$ cat src/rtl/serial_subtractor.sv
// -----------------------------------------------------------------------------
// serial_subtractor
//
// Bit-serial subtractor that computes diff = a - b - borrow_in over WIDTH
// clocks, least significant bit first. It uses one full-subtractor cell and a
// registered borrow. The result can optionally saturate to zero on underflow.
// A start/busy/done handshake sequences each operation. The block targets
// control-path datapaths where area matters more than latency.
//
// Timing: start is accepted at edge k. The edges k+1 .. k+WIDTH each process
// one bit. done is high during the cycle that follows edge k+WIDTH. One
// operation completes every WIDTH+2 cycles.
//
// Parameters
//   WIDTH       operand/result width in bits, 1..64
//
// Ports
//   clk         rising-edge clock
//   rst         synchronous, active-high reset
//   start       operation request, sampled only while idle
//   a, b        minuend and subtrahend, captured when start is accepted
//   borrow_in   initial borrow, captured when start is accepted
//   sat_en      saturate-to-zero on underflow, captured when start is accepted
//   busy        high from the cycle after acceptance until done drops
//   done        one-cycle pulse; diff/borrow_out/zero are valid from here on
//   diff        registered result (after saturation)
//   borrow_out  final borrow, 1 = underflow
//   zero        high when the delivered diff is 0
// -----------------------------------------------------------------------------
module serial_subtractor #(
  parameter int WIDTH = 8
) (
  input  logic             clk,
  input  logic             rst,
  input  logic             start,
  input  logic [WIDTH-1:0] a,
  input  logic [WIDTH-1:0] b,
  input  logic             borrow_in,
  input  logic             sat_en,
  output logic             busy,
  output logic             done,
  output logic [WIDTH-1:0] diff,
  output logic             borrow_out,
  output logic             zero
);

  // A 1-bit instance still needs a 1-bit counter, because $clog2(1) is 0.
  localparam int                CNT_W    = (WIDTH > 1) ? $clog2(WIDTH) : 1;
  localparam logic [CNT_W-1:0]  LAST_BIT = CNT_W'(WIDTH - 1);

  typedef enum logic [1:0] {
    S_IDLE = 2'd0,
    S_RUN  = 2'd1,
    S_DONE = 2'd2
  } state_t;

  state_t           r_state;
  state_t           w_state_next;

  // Operand shift registers: bit 0 always holds the bit being processed.
  logic [WIDTH-1:0] r_a;
  logic [WIDTH-1:0] r_b;
  // Partial result. Each new bit enters at the MSB end, so after WIDTH
  // shifts the LSB-first stream sits in natural bit order.
  logic [WIDTH-1:0] r_res;
  logic [CNT_W-1:0] r_cnt;
  logic             r_br;
  logic             r_sat;

  // Delivered result. It is updated only on the final RUN edge.
  logic [WIDTH-1:0] r_diff;
  logic             r_borrow_out;
  logic             r_zero;

  logic             w_a_bit;
  logic             w_b_bit;
  logic             w_d_bit;
  logic             w_br_next;
  logic             w_last;
  logic [WIDTH-1:0] w_res_next;
  logic [WIDTH-1:0] w_result;

  // ---------------------------------------------------------------------------
  // Full-subtractor cell
  // ---------------------------------------------------------------------------
  assign w_a_bit   = r_a[0];
  assign w_b_bit   = r_b[0];
  assign w_d_bit   = w_a_bit ^ w_b_bit ^ r_br;
  assign w_br_next = (~w_a_bit & w_b_bit) | (~(w_a_bit ^ w_b_bit) & r_br);
  assign w_last    = (r_cnt == LAST_BIT);

  // The shift-in is written as a shift plus an MSB overwrite. This form
  // covers WIDTH = 1 without a zero-width slice.
  always_comb begin
    // NOTE: default-assign every always_comb output on entry so that no path
    // leaves it unassigned; an unassigned path infers a latch.
    w_res_next            = r_res >> 1;
    w_res_next[WIDTH-1]   = w_d_bit;
  end

  // Saturation uses the borrow leaving the final bit. That borrow is the
  // underflow flag of the whole operation.
  assign w_result = (r_sat && w_br_next) ? '0 : w_res_next;

  // ---------------------------------------------------------------------------
  // FSM: state register
  // ---------------------------------------------------------------------------
  always_ff @(posedge clk) begin
    // NOTE: sequential blocks use non-blocking assignments only. Every
    // register then samples pre-edge values, whatever the statement order.
    if (rst) begin
      r_state <= S_IDLE;
    end else begin
      r_state <= w_state_next;
    end
  end

  // ---------------------------------------------------------------------------
  // FSM: next-state logic
  // ---------------------------------------------------------------------------
  always_comb begin
    w_state_next = r_state;
    unique case (r_state)
      S_IDLE:  if (start)  w_state_next = S_RUN;
      S_RUN:   if (w_last) w_state_next = S_DONE;
      S_DONE:              w_state_next = S_IDLE;
      default:             w_state_next = S_IDLE;
    endcase
  end

  // ---------------------------------------------------------------------------
  // FSM: outputs
  // ---------------------------------------------------------------------------
  always_comb begin
    busy = 1'b0;
    done = 1'b0;
    unique case (r_state)
      S_IDLE:  ;
      S_RUN:   busy = 1'b1;
      S_DONE: begin
        busy = 1'b1;
        done = 1'b1;
      end
      default: ;
    endcase
  end

  // ---------------------------------------------------------------------------
  // Datapath
  // ---------------------------------------------------------------------------
  always_ff @(posedge clk) begin
    if (rst) begin
      // NOTE: every datapath register is cleared, not only the control
      // state. The result registers are visible at the ports, and a clean
      // reset keeps the abort behaviour deterministic.
      r_a          <= '0;
      r_b          <= '0;
      r_res        <= '0;
      r_cnt        <= '0;
      r_br         <= 1'b0;
      r_sat        <= 1'b0;
      r_diff       <= '0;
      r_borrow_out <= 1'b0;
      r_zero       <= 1'b0;
    end else begin
      unique case (r_state)
        S_IDLE: begin
          if (start) begin
            r_a   <= a;
            r_b   <= b;
            r_br  <= borrow_in;
            r_sat <= sat_en;
            r_cnt <= '0;
            r_res <= '0;
          end
        end
        S_RUN: begin
          r_a   <= r_a >> 1;
          r_b   <= r_b >> 1;
          r_br  <= w_br_next;
          r_res <= w_res_next;
          r_cnt <= r_cnt + CNT_W'(1);
          if (w_last) begin
            r_diff       <= w_result;
            r_borrow_out <= w_br_next;
            r_zero       <= (w_result == '0);
          end
        end
        S_DONE:  ;
        default: ;
      endcase
    end
  end

  assign diff       = r_diff;
  assign borrow_out = r_borrow_out;
  assign zero       = r_zero;

endmodule

$ cat config.mk
export PLATFORM = asap7
export DESIGN_NAME = serial_subtractor
export DESIGN_NICKNAME = d
export VERILOG_FILES = /design/src/rtl/serial_subtractor.sv
export SDC_FILE = /design/constraint.sdc
export NUM_CORES = 1
export LEC_CHECK = 0
export BUFFER_PORTS_ARGS = -buffer_cell BUFx2_ASAP7_75t_R
export CORE_ASPECT_RATIO = 1.75
export CORE_MARGIN = 1
export CORE_UTILIZATION = 51
export CORNER = BC
export CTS_CLUSTER_DIAMETER = 8
export CTS_CLUSTER_SIZE = 28
export DETAILED_ROUTE_END_ITERATION = 8
export PLACE_DENSITY_LB_ADDON = 0.08
export SLEW_MARGIN = 20
export SYNTH_ARGS = -nofsm -noshare
export SYNTH_HDL_FRONTEND = slang
export SYNTH_SLANG_ARGS = --single-unit
$ cat constraint.sdc
# times in ps, capacitances in fF
create_clock -name clk -period 185 [get_ports clk]
set_input_delay 9.25 -clock clk [delete_from_list [all_inputs] [get_ports clk]]
set_output_delay 9.25 -clock clk [all_outputs]
set_load 2 [all_outputs]
==> impl_metrics.env, run 1 <==
export IMPL_drt_pass1_iter_count=3
export IMPL_netlist_instances=222
export IMPL_synth_main_ff_cell="DFFHQNx1_ASAP7_75t_R"
export IMPL_portBuffers=32
export IMPL_synthDistinctLibCells=26
export IMPL_antenna_cells_inserted=0
export IMPL_max_clock_freq_mhz=5640
export IMPL_r2r_end="zero$_SDFFE_PP0P_"
export IMPL_post_route_min_period_ps=177
export IMPL_final_hold_viol_count=0
export IMPL_io_pins=33
export IMPL_core_rowCount=36
export IMPL_synth_seq_area_share_pct=41.7
export IMPL_fin_setup_tns_ps=0
export IMPL_synth_top_area_cells="DFFHQNx1_ASAP7_75t_R (42%), NAND2x1_ASAP7_75t_R (8.1%), OA211x2_ASAP7_75t_R (7.5%)"
export IMPL_grt_usage_pct=6.87
export IMPL_path_buf_inv=2
export IMPL_maxSlewViolCount=0
export IMPL_slew_headroom_pct=79.8
export IMPL_dr_total_vias=1945
export IMPL_worst_ep_arrival_time_ps=209
export IMPL_fp_dieArea_um2=89.7
export IMPL_cts_max_path_buffers=2
export IMPL_outcome="complete, no violations"
export IMPL_wire_length_of_the_first_global_routing_pass_um=809
export IMPL_critical_path_max_stage_delay_ps=45
export IMPL_syn2layout_area_growth_pct=20.8
export IMPL_synth_cell_area_um2=28.0
export IMPL_hold_path_endpoint="r_a[2]$_SDFFE_PP0P_"
export IMPL_worst_r2r_startpoint="r_b[0]$_SDFFE_PP0P_"
export IMPL_gr_total_overflow=0
export IMPL_clk_transition_reported_paths_ps=26
export IMPL_critical_path_most_common_cell="INVx1_ASAP7_75t_R"
export IMPL_viasPerCell=5.70
export IMPL_die_h_um=11.8
export IMPL_worst_path_dominant_cell_family="adder cells"
export IMPL_n_fill_cell=309
export IMPL_synthesis_yosys_warnings=1
export IMPL_tritoncts_num_buffers=5
export IMPL_cp_end_kind="flop"
export IMPL_final_layout_size_suffix_gt1_share_pct=36.8
export IMPL_gpl_final_weighted_congestion=0.508
export IMPL_cts_root_buf="BUFx2_ASAP7_75t_R"
export IMPL_grt_pass1_vias=1927
export IMPL_core_area_um2=54.1
export IMPL_synth_top_area_share_pct=41.7
export IMPL_worst_r2r_cell_count=6
export IMPL_cts_sinks=40
export IMPL_post_cts_setup_buffer_count=0
export IMPL_ys_ff_latch=40
export IMPL_effective_utilization_at_floorplan_pct=51.8
export IMPL_post_route_drc_count=0
export IMPL_clock_latency_ps=39
export IMPL_vdd_ir_drop_worst_mv=11.4
export IMPL_p_per_area_nw_per_um2=20600
export IMPL_die_x_um=7.60
export IMPL_timing_critical_path_depth=6
export IMPL_ff2ff_setup_slack_ps=8
export IMPL_required_ps=217
export IMPL_path_max_fanout=3
export IMPL_finalCritPeriodShare_pct=95.8
export IMPL_fin_worst_skew_ps=3.34
export IMPL_worst_hold_startpoint="a[2]"
export IMPL_wire_per_inst_um=1.37
export IMPL_dp_hpwl_um=348
export IMPL_setup_worst_path_class="reg -> reg"
export IMPL_routedLengthm2_um=163
export IMPL_path_cells="INVx1, FAx1, INVx1, AND4x1, AO21x1, OA211x2"
export IMPL_syn_nets=244
export IMPL_cap_viol_max_count=0
export IMPL_hold_depth=3
export IMPL_timing_hold_worst_class="in -> reg"
export IMPL_route_final_wire_length_um=468
export IMPL_final_cell_area_excluding_filler_cells_um2=33.8
export IMPL_final_setup_violating_endpoints=0
export IMPL_postPlaceCellArea_um2=32.0
export IMPL_cpMaxStageDelayCell="FAx1_ASAP7_75t_R"
export IMPL_worst_margin_slew_ps=64.8
export IMPL_synth_top_cell_by_area="DFFHQNx1_ASAP7_75t_R"
export IMPL_async_flop_share_pct=0
export IMPL_synth_commonest_cells="DFFHQNx1_ASAP7_75t_R (40), INVx1_ASAP7_75t_R (31), NAND2x1_ASAP7_75t_R (26), OA211x2_ASAP7_75t_R (18), AO21x1_ASAP7_75t_R (17)"
export IMPL_grt_setup_unrepaired="false"
export IMPL_m3WireLength_um=251
export IMPL_crit_start="r_b[0]$_SDFFE_PP0P_"
export IMPL_m4_wirelength_um=38
export IMPL_start_kind="flop"
export IMPL_design_final_nets=290
export IMPL_cts_tree="built"
export IMPL_synthMostInstantiatedCell="DFFHQNx1_ASAP7_75t_R"
export IMPL_cts_htree_levels=2
export IMPL_syn_area_per_cell_um2=0.126
export IMPL_p_leak_nw=20.2
export IMPL_ant_nets=0
export IMPL_grt_start_max_net_pins=19
export IMPL_drtIter0Drc=25
## state kept, by name (all words and copies together), names as in the netlist
signal	cells
diff	8
r_a	8
r_b	8
r_res	7
r_cnt	3
r_state	2
borrow_out	1
r_br	1
r_sat	1
zero	1
## layout make-up
type                            count  area, um^2  share of cell area (%)
Sequential cell                    40        11.7                    34.5
Timing Repair Buffer               55        4.29                    12.7
Inverter                           33        1.47                    4.36
Multi-Input combinational cell    133        13.3                    39.5
Clock buffer                        8       0.948                    2.80
Tap cell                           72        2.10                    6.21
## worst reg2reg max path, stage by stage (launching register included)
cell	delay [ps]
DFFHQNx1_ASAP7_75t_R	44
INVx1_ASAP7_75t_R	13
FAx1_ASAP7_75t_R	45
INVx1_ASAP7_75t_R	14
AND4x1_ASAP7_75t_R	23
AO21x1_ASAP7_75t_R	14
OA211x2_ASAP7_75t_R	18
## repair_timing
action | CTS | global route
setup endpoints to repair | 0 | 0
hold buffers | 5 | 7
resized for setup | 0 | 0
endpoints found under the hold margin | 14 | 7
## per-layer routing
| metal | up-vias | part of all wire [%] | GRT usage [%] |
|---|---|---|---|
| M1 | 827 | - | - |
| M2 | 1021 | 35 | 13.0 |
| M4 | 18 | 8.1 | 2.74 |
| M7 | - | 0 | 0 |
| M3 | 79 | 54 | 15.4 |
| M6 | 0 | 0 | 0 |
| M5 | 0 | 3.2 | 2.07 |
## stage by stage
stage,hold slack [ps],util (%),power (W),setup WS (ps),std cells
5_1_grt,0.0106,62.5,0.000714,1.02,341
4_1_cts,0.607,61.6,0.000695,7.80,334
2_1_floorplan,20.2,-,0.000452,10.9,222
3_3_place_gp,32.8,59.2,0.000472,8.51,321
6_report,1.56,62.5,0.000696,7.81,341
3_5_place_dp,32.7,59.2,0.000472,5.95,321
## worst max-delay path by stage
stage                        endpoint
floorplan           zero$_SDFFE_PP0P_
global placement    zero$_SDFFE_PP0P_
detailed placement  zero$_SDFFE_PP0P_
CTS                 zero$_SDFFE_PP0P_
global route        zero$_SDFFE_PP0P_
finish              zero$_SDFFE_PP0P_
## cells in the final DEF, fill, tap and decap left out, types with 4 or more instances in the layout
cell                  synthesis  layout
BUFx3_ASAP7_75t_R             1       9
AND3x1_ASAP7_75t_R           16      16
AND2x2_ASAP7_75t_R           10      10
OAI22x1_ASAP7_75t_R           6       6
NOR2x1_ASAP7_75t_R            4       4
AO21x1_ASAP7_75t_R           17      17
OA211x2_ASAP7_75t_R          18      18
BUFx2_ASAP7_75t_R            12      49
NAND2x1_ASAP7_75t_R          26      26
OR3x1_ASAP7_75t_R            11      11
DFFHQNx1_ASAP7_75t_R         40      40
AOI21x1_ASAP7_75t_R           9       9
INVx1_ASAP7_75t_R            31      31
## where the power goes
group | total [W] | switching (W) | internal, W | leakage [nW]
clock network | 0.000231 | 0.000108 | 0.000123 | 0.761
registers | 0.000353 | 0.0000109 | 0.000342 | 6.51
logic | 0.000112 | 0.0000538 | 0.0000587 | 12.9
## cells by family after synthesis
| logic type | count (synthesis) | synth area share, % |
|---|---|---|
| xor gates and xnor gates | 1 | 0.573 |
| AOI/OAI and AO/OA | 58 | 23.3 |
| buffers and inverters | 49 | 10.7 |
| DFF | 40 | 41.7 |
| and+or+nand+nor | 73 | 23.0 |
| adders and majority gates | 1 | 0.729 |
No activity file was read; power rests on OpenSTA's default activity.
==> inputs of run 2 (changes only) <==
clock period = 190 ps   (was 185 ps; I/O delays follow)
==> run 2 against run 1 <==
Net effect: setup slack gained 2.7 ps; die area unchanged; maximum frequency is 1.3% lower; critical path type unchanged.
==> impl_metrics.env, run 2 (synthesized netlist as in run 1, its figures left out) <==
export IMPL_outcome="complete, no violations"
export IMPL_final_core_util_pct=62.8
export IMPL_post_route_min_period_ps=180
export IMPL_gpl_final_weighted_congestion=0.515
export IMPL_fp_dieArea_um2=89.7
export IMPL_final_layout_size_suffix_gt1_share_pct=37.3
export IMPL_cts_htree_levels=2
export IMPL_post_cts_setup_buffer_count=0
export IMPL_power_switching_share_pct=24.8
export IMPL_post_cts_resized=0
export IMPL_io_pins=33
export IMPL_path_max_fanout=3
export IMPL_final_setup_violating_endpoints=0
export IMPL_drtIter0Drc=47
export IMPL_final_common_cell="BUFx2_ASAP7_75t_R"
export IMPL_timing_hold_worst_class="in -> reg"
export IMPL_worst_r2r_startpoint="r_b[0]$_SDFFE_PP0P_"
export IMPL_switching_power_w=0.000168
export IMPL_grt_start_max_net_pins=29
export IMPL_slew_headroom_pct=61.7
export IMPL_dr_max_layer_used="M5"
export IMPL_syn2layout_area_growth_pct=21.2
export IMPL_cts_max_path_buffers=2
export IMPL_part_of_the_power_in_the_clock_network_pct=33.0
export IMPL_final_hold_viol_count=0
export IMPL_wire_per_inst_um=1.40
export IMPL_ant_nets=0
export IMPL_die_h_um=11.8
export IMPL_grt_pass1_vias=1908
export IMPL_grt_setup_unrepaired="false"
export IMPL_wire_length_of_the_first_global_routing_pass_um=814
export IMPL_cts_sinks=40
export IMPL_cts_tree="built"
export IMPL_viasPerCell=5.76
export IMPL_portBuffers=32
export IMPL_n_fill_cell=309
export IMPL_seqCellArea_um2=11.7
export IMPL_finalCritPeriodShare_pct=94.5
export IMPL_gr_total_overflow=0
export IMPL_fin_setup_tns_ps=0
export IMPL_clk_transition_reported_paths_ps=27
export IMPL_required_ps=222
export IMPL_post_route_drc_count=0
export IMPL_max_clock_freq_mhz=5570
export IMPL_fin_worst_skew_ps=3.97
export IMPL_share_comb_of_total_power_pct=16.3
export IMPL_core_rowCount=36
export IMPL_dp_hpwl_um=341
export IMPL_drt_pass1_iter_count=4
export IMPL_dr_total_vias=1974
export IMPL_antenna_cells_inserted=0
export IMPL_cts_root_buf="BUFx2_ASAP7_75t_R"
export IMPL_effective_utilization_at_floorplan_pct=51.8
export IMPL_worst_hold_startpoint="b[4]"
export IMPL_route_final_wire_length_um=480
export IMPL_m3WireLength_um=250
export IMPL_worst_ep_arrival_time_ps=211
export IMPL_cap_viol_max_count=0
export IMPL_start_kind="flop"
export IMPL_maxSlewViolCount=0
export IMPL_power_internal_w=0.000510
export IMPL_power_sequential_fraction_pct=50.7
export IMPL_core_area_um2=54.1
export IMPL_worst_margin_slew_ps=122
export IMPL_m4_wirelength_um=34
export IMPL_routedLengthm2_um=178
export IMPL_vdd_ir_drop_worst_mv=8.97
export IMPL_p_leak_nw=20.3
export IMPL_clock_latency_ps=39
export IMPL_p_per_area_nw_per_um2=20000
export IMPL_die_x_um=7.60
export IMPL_grt_usage_pct=6.98
export IMPL_multiInputGateArea_um2=13.3
export IMPL_mostFrequentLayoutCells="BUFx2_ASAP7_75t_R (52), DFFHQNx1_ASAP7_75t_R (40), INVx1_ASAP7_75t_R (31), NAND2x1_ASAP7_75t_R (26), OA211x2_ASAP7_75t_R (18)"
export IMPL_design_final_nets=292
export IMPL_tritoncts_num_buffers=5
export IMPL_setup_worst_path_class="reg -> reg"
export IMPL_cp_end_kind="flop"
export IMPL_crit_start="r_b[0]$_SDFFE_PP0P_"
run 2: final timing paths:
check                        endpoint  slack (ps)  cells after the start
setup / recovery    zero$_SDFFE_PP0P_          10                      6
hold / removal    r_b[4]$_SDFFE_PP0P_           2                      3
setup reg to reg    zero$_SDFFE_PP0P_          10                      6
hold reg to reg     r_br$_SDFFE_PP0P_          41                      1
run 2: worst max-delay path, cell delays in order, from the launching register on:
cell	delay, ps
DFFHQNx1_ASAP7_75t_R	44
INVx1_ASAP7_75t_R	13
FAx1_ASAP7_75t_R	45
INVx1_ASAP7_75t_R	14
AND4x1_ASAP7_75t_R	23
AO21x1_ASAP7_75t_R	14
OA211x2_ASAP7_75t_R	18
run 2: through the flow:
stage	power, W	worst slack, ps	hold slack (ps)	instances	area (um^2)
after detailed placement	0.000460	10.3	32.8	320	31.9
after global placement	0.000459	13.3	33.1	320	31.9
after global routing	0.000695	3.18	0.0928	343	33.9
after CTS	0.000675	10.5	0.332	333	33.2
final	0.000678	10.5	1.72	343	33.9
after floorplan	0.000440	15.9	20.5	222	28.0
run 2: metal layers:
layer / vias to the layer above / global-route usage, %
M6: 0 / 0
M7: - / 0
M2: 1047 / 13.4
M5: 0 / 2.49
M1: 831 / -
M3: 78 / 15.4
M4: 18 / 2.65
run 2: area by class of cell:
cell class	instances	share of cell area, %
tap	72	6.19
sequential	40	34.4
timing repair buffer	57	13.0
clock buffer	8	2.79
multi-input combinational	133	39.3
inverter	33	4.34
run 2: timing repair:
action	in CTS	in global routing
hold buffers	5	10
hold endpoints to repair	13	10
setup endpoints to repair	0	0
run 2: power by group through the flow:
stage                     sequential [W]  combinational, W  clock (W)
after global routing            0.000344          0.000116   0.000234
after detailed placement        0.000356          0.000104          0
after global placement          0.000356          0.000103          0
final                           0.000343          0.000110   0.000224
after floorplan                 0.000355         0.0000852          0
after CTS                       0.000344          0.000106   0.000225
==> inputs of run 3 (changes only) <==
CORE_UTILIZATION = 57   (was 51)
==> run 3 against run 2 <==
Net effect: die area shrank 8.3%; flip-flop and latch count is the same; routed wire length shrank 2.5%; clock skew shrank 0.70 ps; global-route usage grew 0.54 points; non-clock buffer count is the same; largest cell class unchanged; maximum frequency shrank 1.9%.
==> impl_metrics.env, run 3 (synthesized netlist as in run 1, its figures left out) <==
export IMPL_fin_total_pwr_w=0.000709
export IMPL_finalCritPeriodShare_pct=96.3
export IMPL_post_cts_setup_buffer_count=0
export IMPL_grt_usage_pct=7.52
export IMPL_slew_headroom_pct=62.4
export IMPL_io_pins=33
export IMPL_fin_worst_skew_ps=3.27
export IMPL_ff2ff_setup_slack_ps=7
export IMPL_cap_viol_max_count=0
export IMPL_seqCellArea_um2=11.7
export IMPL_maxSlewViolCount=0
export IMPL_timing_hold_worst_class="in -> reg"
export IMPL_multiInputGateArea_um2=13.3
export IMPL_viasPerCell=5.86
export IMPL_gpl_final_weighted_congestion=0.512
export IMPL_cts_sinks=40
export IMPL_cp_end_kind="flop"
export IMPL_ant_nets=0
export IMPL_final_common_cell="BUFx2_ASAP7_75t_R"
export IMPL_drt_pass1_iter_count=2
export IMPL_design_final_nets=292
export IMPL_outcome="complete, no violations"
export IMPL_post_route_min_period_ps=183
export IMPL_grt_start_max_net_pins=29
export IMPL_worst_margin_slew_ps=120
export IMPL_p_per_area_nw_per_um2=20900
export IMPL_n_fill_cell=280
export IMPL_final_setup_violating_endpoints=0
export IMPL_fin_setup_tns_ps=0
export IMPL_worst_r2r_cell_count=6
export IMPL_hold_depth=3
export IMPL_cts_tree="built"
export IMPL_part_of_the_power_in_the_clock_network_pct=36.2
export IMPL_syn2layout_area_growth_pct=21.1
export IMPL_post_route_drc_count=0
export IMPL_path_max_fanout=17
export IMPL_clk_transition_reported_paths_ps=28
export IMPL_portBuffers=32
export IMPL_holdBufCountCts=7
export IMPL_cts_max_path_buffers=2
export IMPL_r2r_end="r_br$_SDFFE_PP0P_"
export IMPL_core_area_um2=48.1
export IMPL_wire_length_of_the_first_global_routing_pass_um=796
export IMPL_setup_worst_path_class="reg -> reg"
export IMPL_antenna_cells_inserted=0
export IMPL_effective_utilization_at_floorplan_pct=58.2
export IMPL_switching_power_w=0.000175
export IMPL_vdd_ir_drop_worst_mv=19.4
export IMPL_cts_htree_levels=2
export IMPL_power_switching_share_pct=24.7
export IMPL_power_internal_w=0.000534
export IMPL_wire_per_inst_um=1.38
export IMPL_share_comb_of_total_power_pct=15.2
export IMPL_route_final_wire_length_um=468
export IMPL_max_clock_freq_mhz=5470
export IMPL_worst_r2r_startpoint="r_state[0]$_SDFFE_PP0P_"
export IMPL_gr_total_overflow=0
export IMPL_dp_hpwl_um=335
export IMPL_cts_root_buf="BUFx2_ASAP7_75t_R"
export IMPL_grt_pass1_vias=1970
export IMPL_dr_total_vias=1986
export IMPL_fp_dieArea_um2=82.2
export IMPL_final_hold_viol_count=0
export IMPL_drtIter0Drc=42
export IMPL_power_sequential_fraction_pct=48.6
export IMPL_worst_ep_arrival_time_ps=216
export IMPL_p_leak_nw=20.4
export IMPL_core_rowCount=34
export IMPL_mostFrequentLayoutCells="BUFx2_ASAP7_75t_R (53), DFFHQNx1_ASAP7_75t_R (40), INVx1_ASAP7_75t_R (31), NAND2x1_ASAP7_75t_R (26), OA211x2_ASAP7_75t_R (18)"
export IMPL_die_h_um=11.3
export IMPL_clock_latency_ps=40
export IMPL_start_kind="flop"
export IMPL_required_ps=223
export IMPL_post_cts_resized=0
export IMPL_grt_setup_unrepaired="false"
export IMPL_final_layout_size_suffix_gt1_share_pct=37.3
export IMPL_worst_hold_startpoint="b[4]"
export IMPL_die_x_um=7.30
export IMPL_tritoncts_num_buffers=5
export IMPL_hold_path_endpoint="r_b[4]$_SDFFE_PP0P_"
## run 3: power by group through the flow
stage                     registers [W]   logic, W  clock network, W
after global placement         0.000357  0.0000998                 0
after detailed placement       0.000357   0.000100                 0
after CTS                      0.000345   0.000104          0.000258
final                          0.000345   0.000108          0.000256
after floorplan                0.000355  0.0000852                 0
after global routing           0.000346   0.000113          0.000267
## run 3: final cells by class
type,count,area share [%]
Multi-Input combinational cell,133,39.3
Clock inverter,1,0.215
Sequential cell,40,34.4
Tap cell,68,5.85
Inverter,33,4.34
Timing Repair Buffer,57,12.8
Clock buffer,7,3.05
## run 3: metal layers
layer  vias to the layer above  global-route usage [%]  routed length, um
M1                         831                       -                  -
M2                        1066                    13.9                169
M3                          68                    16.6                249
M4                          21                    2.47                 30
M5                           0                    3.36                 19
M6                           0                       0                  0
M7                           -                       0                  0
## run 3: worst max path at each step
stage | from | end | slack, ps | cells after the start
floorplan | r_b[0]$_SDFFE_PP0P_ | zero$_SDFFE_PP0P_ | 16 | 6
global placement | r_b[0]$_SDFFE_PP0P_ | zero$_SDFFE_PP0P_ | 12 | 6
detailed placement | r_b[0]$_SDFFE_PP0P_ | zero$_SDFFE_PP0P_ | 9 | 6
CTS | r_state[0]$_SDFFE_PP0P_ | r_br$_SDFFE_PP0P_ | 8 | 6
global route | r_b[0]$_SDFFE_PP0P_ | zero$_SDFFE_PP0P_ | 1 | 6
finish | r_state[0]$_SDFFE_PP0P_ | r_br$_SDFFE_PP0P_ | 7 | 6
## run 3: critical path, stage by stage (launching register included)
cell and delay [ps]:
DFFHQNx1_ASAP7_75t_R 55, INVx2_ASAP7_75t_R 22, NAND2x1_ASAP7_75t_R 11, BUFx3_ASAP7_75t_R 27, OA211x2_ASAP7_75t_R 31, AOI211x1_ASAP7_75t_R 11, BUFx2_ASAP7_75t_R 16
## run 3: through the flow
| step | hold WS [ps] | area (um^2) | setup WS [ps] | instances | util (%) |
|---|---|---|---|---|---|
| after CTS | 0.155 | 33.3 | 7.58 | 330 | 69.2 |
| final | 1.11 | 33.9 | 7.08 | 339 | 70.5 |
| after global placement | 32.5 | 31.6 | 12.3 | 315 | 65.8 |
| after floorplan | 20.5 | 28.0 | 15.9 | 222 | - |
| after global routing | 0.498 | 33.9 | 1.17 | 339 | 70.5 |
| after detailed placement | 32.4 | 31.6 | 9.27 | 315 | 65.8 |
